**src/rtl/aes_round_ctrl.sv**
```systemverilog
// AES round sequencer: out_valid rises 1+NUM_ROUNDS*ROUND_LAT cycles after accept and is held until out_ready.
// Defining AES_ROUND_CTRL_ABORT_EN adds an abort input that drops the in-flight block.
module aes_round_ctrl #(
  parameter int NUM_ROUNDS = 10,
  parameter int ROUND_LAT  = 2
) (
  input  logic       clk,
  input  logic       rst,
  input  logic       in_valid,
  output logic       in_ready,
  output logic       load_pt,
  output logic       init_add,
  output logic       state_load,
  output logic [3:0] key_round,
  output logic       last_round,
  output logic       out_valid,
  input  logic       out_ready,
`ifdef AES_ROUND_CTRL_ABORT_EN
  input  logic       abort,
`endif
  output logic       busy
);

  localparam logic [3:0] ROUNDS_W = 4'(NUM_ROUNDS);
  localparam logic [1:0] LAT_LAST = 2'(ROUND_LAT - 1);

  typedef enum logic [1:0] {
    S_IDLE  = 2'd0,
    S_INIT  = 2'd1,
    S_ROUND = 2'd2,
    S_DONE  = 2'd3
  } state_t;

  state_t     r_state;
  state_t     w_state_nxt;
  logic [3:0] r_round;
  logic [3:0] w_round_nxt;
  logic [1:0] r_lat;
  logic [1:0] w_lat_nxt;
  logic       w_abort;

`ifdef AES_ROUND_CTRL_ABORT_EN
  assign w_abort = abort;
`else
  assign w_abort = 1'b0;
`endif

  always_ff @(posedge clk or posedge rst) begin
    if (rst) begin
      r_state <= S_IDLE;
      r_round <= 4'd0;
      r_lat   <= 2'd0;
    end else begin
      r_state <= w_state_nxt;
      r_round <= w_round_nxt;
      r_lat   <= w_lat_nxt;
    end
  end

  always_comb begin
    w_state_nxt = r_state;
    w_round_nxt = r_round;
    w_lat_nxt   = r_lat;
    in_ready    = 1'b0;
    load_pt     = 1'b0;
    init_add    = 1'b0;
    state_load  = 1'b0;
    key_round   = 4'd0;
    last_round  = 1'b0;
    out_valid   = 1'b0;
    busy        = (r_state != S_IDLE);
    case (r_state)
      S_IDLE: begin
        in_ready = 1'b1;
        // Gated so no strobe can leak out while reset is held.
        load_pt  = in_valid & ~rst;
        if (in_valid) begin
          w_state_nxt = S_INIT;
        end
      end
      S_INIT: begin
        init_add    = 1'b1;
        state_load  = 1'b1;
        w_state_nxt = S_ROUND;
        w_round_nxt = 4'd1;
        w_lat_nxt   = 2'd0;
      end
      S_ROUND: begin
        key_round  = r_round;
        last_round = (r_round == ROUNDS_W);
        w_lat_nxt  = r_lat + 2'd1;
        if (r_lat == LAT_LAST) begin
          state_load = 1'b1;
          w_lat_nxt  = 2'd0;
          if (r_round < ROUNDS_W) begin
            w_round_nxt = r_round + 4'd1;
          end else begin
            w_state_nxt = S_DONE;
          end
        end
      end
      S_DONE: begin
        out_valid = 1'b1;
        key_round = ROUNDS_W;
        if (out_ready) begin
          w_state_nxt = S_IDLE;
          w_round_nxt = 4'd0;
        end
      end
      default: begin
        w_state_nxt = S_IDLE;
      end
    endcase
    if (w_abort && (r_state != S_IDLE)) begin
      w_state_nxt = S_IDLE;
      w_round_nxt = 4'd0;
      w_lat_nxt   = 2'd0;
    end
  end

endmodule
```
**config.mk**
```make
export PLATFORM = asap7
export DESIGN_NAME = aes_round_ctrl
export DESIGN_NICKNAME = d
export VERILOG_FILES = /design/src/rtl/aes_round_ctrl.sv
export SDC_FILE = /design/constraint.sdc
export NUM_CORES = 1
export LEC_CHECK = 0
export BUFFER_PORTS_ARGS = -buffer_cell BUFx2_ASAP7_75t_R
export CORE_UTILIZATION = 36
export CORNER = WC
export DETAILED_ROUTE_END_ITERATION = 7
export PLACE_DENSITY_LB_ADDON = 0.3
export SYNTH_ARGS = -nofsm -noshare
export SYNTH_HDL_FRONTEND = slang
export SYNTH_SLANG_ARGS = --single-unit
```
**constraint.sdc**
```tcl
# times in ps, capacitances in fF
create_clock -name clk -period 320 [get_ports clk]
set_input_delay 48 -clock clk [delete_from_list [all_inputs] [get_ports clk]]
set_output_delay 48 -clock clk [all_outputs]
set_load 5 [all_outputs]
```
==> results of run 1 <==
==> final cells by class <==
| class | count | share of cell area, % |
|---|---|---|
| tap | 34 | 7.391 |
| clock buffer | 3 | 1.630 |
| tie | 8 | 2.609 |
| multi-input combinational | 37 | 31.30 |
| sequential | 8 | 22.61 |
| timing repair buffer | 41 | 30.43 |
| inverter | 10 | 4.022 |
==> metal layers <==
layer,GRT usage [%],vias up
M7,0,-
M6,0,0
M5,3.284,0
M4,1.749,11
M3,11.59,44
M2,12.39,378
M1,-,290
==> state kept, by name (all words and copies together) (netlist names) <==
register	flops
r_lat	2
r_state	2
r_round	4
==> cell families (layout without fill, tap and decap cells) <==
| logic type | count (synthesis) | after routing | synth area share [%] |
|---|---|---|---|
| xor+xnor | 1 | 1 | 2.022 |
| compound gates | 16 | 16 | 22.79 |
| simple gates | 20 | 20 | 25.74 |
| flops | 8 | 8 | 38.24 |
| other cells | 1 | 8 | 0.5515 |
| buf+inv | 13 | 54 | 10.66 |
==> per-stage QoR <==
stage	power (mW)	hold WS, ps	area, um2	worst slack, ps
finish	0.2636	4.908	13.41	-46.91
global route	0.2730	3.322	13.41	-59.24
CTS	0.2522	4.834	12.95	-42.41
detailed placement	0.1880	68.85	10.66	-4.198
global placement	0.1866	68.05	10.66	0.3097
floorplan	0.1606	40.36	8.252	-3.878
==> power breakdown <==
part | leakage (nW) | switching [mW] | internal (mW)
clock | 2.83 | 0.00784 | 0.00745
sequential | 18.3 | 0.00863 | 0.0356
combinational | 153 | 0.0901 | 0.114
==> worst max-delay path by stage <==
stage	from	endpoint	slack, ps	cells after the start
after floorplan	r_round[1]$_DFFE_PP0P_	r_state[0]$_DFFE_PP0P_	-4	5
after global placement	r_state[1]$_DFFE_PP0P_	state_load	0.3	4
after detailed placement	r_state[1]$_DFFE_PP0P_	state_load	-4	4
after CTS	r_state[1]$_DFFE_PP0P_	state_load	-42	4
after global routing	r_state[1]$_DFFE_PP0P_	load_pt	-59	4
final	r_state[1]$_DFFE_PP0P_	load_pt	-47	4
==> cells in the final DEF (no fill, tap or decap), drive strengths merged <==
master / n
AND2: 5
XNOR2: 1
INV: 10
TIEHI: 8
OA21: 5
AOI211: 1
AO32: 1
DFFASRHQN: 8
AOI21: 1
NOR2: 2
AO21: 5
OR3: 3
BUF: 44
OR2: 1
AO221: 2
AND5: 1
AND3: 7
OA211: 1
AND4: 1
==> repair_timing <==
action | in CTS | in global routing
setup buffers | 14 | 4
pin swaps | 6 | 3
cloned | 0 | 0
setup endpoints to repair | 11 | 16
gates resized for setup | 37 | 6
endpoints found under the hold margin | 0 | 0
==> impl_metrics.tcl, run 1 <==
set metrics [dict create \
    drc 0 \
    crit_path_max_incr_delay_ps 105 \
    clk_path_buf_depth 2 \
    final_util_pct 62.93 \
    holdPathEnd "r_state[1]$_DFFE_PP0P_" \
    drtIter0Drc 15 \
    grt_pass1_vias 709 \
    grt_usage_pct 5.896 \
    worst-path-max-fanout 4 \
    firstDrtPassIters 2 \
    ios 15 \
    die-area_um2 44.80 \
    maxSlewViolCount 0 \
    start_kind "register" \
    top_layer "M5" \
    clk_latency_ps 55 \
    synthesis.instances 59 \
    hp-start "out_ready" \
    reg2reg_depth 5 \
    synth-seq-cells 8 \
    fin_ws_ps -46.91 \
    port_buffers 14 \
    rows 17 \
    ctsRootBufferMaster "BUFx2" \
    wl_um 191 \
    ff_latch_area_um2 3.033 \
    postRouteAntennaNets 0 \
    num_vias 723 \
    syn_area_um2 7.932 \
    grt_max_degree 9 \
    start_util_pct 37.21 \
    yosysTopAreaCell "DFFASRHQNx1" \
    ir_drop_mv 5.576 \
    area_growth_pct 69.11 \
    worstReg2RegStart "r_state[1]$_DFFE_PP0P_" \
    route.m3.wl_um 93 \
    hpwlAfterDp_um 134.5 \
    place_inst 121 \
    powerDensity_nw_per_um2 19650 \
    slew_headroom_pct 77.26 \
    async_flop_share_pct 100.0 \
    arrival_ps 319 \
    synth_area_leaders "DFFASRHQNx1 (38%), AND3x1 (7.7%), OA21x2 (6.4%)" \
    cts_sinks 8 \
    core_um2 21.32 \
    crit_path_end_kind "output pin" \
    gp_congestion 0.4962 \
    wl_m2_um 69 \
    r2r_end "r_round[3]$_DFFE_PP0P_" \
    crit_slowest_cell "DFFASRHQNx1" \
    r2r_slack_ps -20 \
    period_share_pct 114.7 \
    fmax_mhz 2725 \
    cts_tree "done" \
    yosysWarnings 1 \
    worstHoldPathCells 2 \
    finalSetupViolations 16 \
    numCtsBuffers 3 \
    ys_types 25 \
    synth.cells.most_frequent "DFFASRHQNx1 (8), INVx1 (8), AND3x1 (7)" \
    violations "setup timing" \
    fin_tns_setup_ps -442.1 \
    status "finished, violations left" \
    wl_m4_um 18 \
    postCtsHoldBufs 0 \
    worstMarginPinSlew_ps 72.77 \
    wl_per_cell_um 1.355 \
    clock_skew_ps 3.262 \
    multi_input_area_um2 4.199 \
    fin_cells 141 \
    cp_top_family "flip-flops" \
    synth_flop_cell "DFFASRHQNx1" \
    die_w_um 6.693 \
    fillers 124 \
    rsz0062_at_grt "yes" \
    clk_pin_slew_ps 24 \
    crit_required_ps 272 \
    drive_above_1_share_pct 63.55 \
    drv_cap 0 \
    p_leak_nw 174.3 \
    cts_htree_levels 1 \
    crit_top_cell "BUFx3" \
    fin_nets 113 \
    holdCritPathClass "input pin to register" \
    fp.dieH_um 6.693 \
    drt-vias-per-instance 5.128 \
    critPathKind "register to output pin" \
    final-hold-violation-count 0 \
    path_cells "BUFx3 > AND2x4 > AND3x1 > BUFx3" \
    grt_overflow 0 \
    synth_top_area_share_pct 38.24 \
    fin_crit_ps 366.9 \
    grt_pass1_wl_um 320 \
    avgSynthCellArea_um2 0.1344 \
    path_buf_inv 2 \
    synth-seq-area-share_pct 38.24 \
    antenna_cells 0 \
]
(Power assumes the default switching activity.)
==> run 2, diff against run 1 <==
PLACE_DENSITY_LB_ADDON = 0.1   (was 0.3)
==> run 2 against run 1 <==
  * Critical endpoint unchanged
  * Global-route usage up 0.078 points
  * Register-to-register slack worse by 6 ps
  * Setup slack worse by 12 ps
  * Largest cell class unchanged
  * Hold slack worse by 2.9 ps
  * First-iteration DRC count down 80%
  * Combinational power about the same
  * Highest routed layer unchanged
  * The run still ends with setup timing unresolved
  * Clock skew up 0.097 ps
==> impl_metrics.tcl, run 2 (same netlist as run 1, synthesis figures left out) <==
set metrics [dict create \
    hpwlAfterDp_um 130.7 \
    gp_congestion 0.4955 \
    grt_overflow 0 \
    placed_area_um2 10.80 \
    clock_skew_ps 3.359 \
    crit_required_ps 272 \
    drtIter0Drc 3 \
    numCtsBuffers 3 \
    period_share_pct 118.3 \
    p_leak_nw 171.8 \
    rows 17 \
    slew_headroom_pct 74.43 \
    drive_above_1_share_pct 64.15 \
    route.m3.wl_um 102 \
    crit_path_end_kind "output pin" \
    worstMarginPinSlew_ps 81.82 \
    grt_max_degree 9 \
    worst-path-max-fanout 4 \
    ctsRootBufferMaster "BUFx2" \
    drt-vias-per-instance 5.450 \
    largest_reg_flops 4 \
    start_kind "register" \
    port_buffers 14 \
    wl_um 208 \
    top_register "r_round" \
    maxSlewViolCount 0 \
    start_util_pct 37.21 \
    cts_tree "done" \
    clk_latency_ps 56 \
    fin_nets 112 \
    ir_drop_mv 8.078 \
    area_growth_pct 69.29 \
    die_w_um 6.693 \
    place_inst 123 \
    wl_m4_um 20 \
    cts_htree_levels 1 \
    status "finished, violations left" \
    grt_pass1_vias 677 \
    num_vias 763 \
    antenna_cells 0 \
    final_util_pct 63.00 \
    clk_path_buf_depth 2 \
    cts_sinks 8 \
    critPathKind "register to output pin" \
    drv_cap 0 \
    ios 15 \
    fin_crit_ps 378.7 \
    arrival_ps 331 \
    drc 0 \
    grt_usage_pct 5.975 \
    layout_common_cells "BUFx2 (19), BUFx3 (12), BUFx6f (11)" \
    holdCritPathClass "input pin to register" \
    wl_per_cell_um 1.486 \
    core_um2 21.32 \
    postRouteAntennaNets 0 \
    mostFrequentLayoutCell "BUFx2" \
    finalSetupViolations 16 \
    firstDrtPassIters 2 \
    top_regs "r_round x4, r_lat x2, r_state x2" \
    wl_m2_um 73 \
    fp.dieH_um 6.693 \
    final-hold-violation-count 0 \
    clk_pin_slew_ps 27 \
    design_area_um2 13.43 \
    die-area_um2 44.80 \
    fmax_mhz 2641 \
    rsz0062_at_grt "yes" \
    violations "setup timing" \
    grt_pass1_wl_um 316 \
    powerDensity_nw_per_um2 19750 \
    fin_ws_ps -58.68 \
    power_mw 0.2652 \
    fin_cells 140 \
    hold_slack_ps 2.025 \
]
run 2: through the flow:
step                      setup TNS, ps  worst slack [ps]
after floorplan                  -3.878            -3.878
after global placement           -2.645            -2.645
after detailed placement         -1.320            -1.320
after CTS                        -435.3            -47.63
after global routing             -638.9            -63.44
final                            -538.5            -58.68
run 2: area by class of cell:
cell class / instances / area (um2)
Timing Repair Buffer: 40 / 3.937
Inverter: 10 / 0.5395
Tie cell: 8 / 0.3499
Multi-Input combinational cell: 37 / 4.359
Fill cell: 114 / 7.888
Tap cell: 34 / 0.9914
Sequential cell: 8 / 3.033
Clock buffer: 3 / 0.2187
run 2: layer usage:
layer  vias up  share of wire, %  GRT usage (%)
M3          53                49          11.88
M6           0                 0              0
M7           -                 0              0
M4          11               9.6          1.652
M2         411                35          12.15
M5           0               5.3          3.682
M1         288                 -              -
run 2: final timing paths:
kind                                        startpoint                      to  slack, ps  cells past startpoint
worst min-delay path                         out_ready  r_state[1]$_DFFE_PP0P_          2                      2
worst min register to register    r_lat[1]$_DFFE_PP0P_    r_lat[1]$_DFFE_PP0P_        105                      1
worst max-delay path            r_state[1]$_DFFE_PP0P_                 load_pt        -59                      4
min in group asynchronous                          rst  r_state[1]$_DFFE_PP0P_         36                      3
max in group asynchronous                          rst  r_round[3]$_DFFE_PP0P_        261                      3
worst max register to register  r_state[1]$_DFFE_PP0P_  r_round[2]$_DFFE_PP0P_        -26                      5
run 2: critical path: stages, from the launching register on:
cell and delay, ps:
DFFASRHQNx1 115, BUFx3 47, AND2x4 33, AND3x1 40, BUFx3 38
run 2: timing repair:
action,4_1_cts,5_1_grt
setup buffers,13,1
gates resized for setup,43,7
setup endpoints to repair,11,17
hold buffers,0,0
gates cloned,0,0
pin swaps,7,3
run 2: power by group:
part | leakage [nW] | internal (mW) | switching [mW]
combinational | 151 | 0.113 | 0.0905
sequential | 18.3 | 0.0355 | 0.0102
clock | 2.83 | 0.00748 | 0.00856
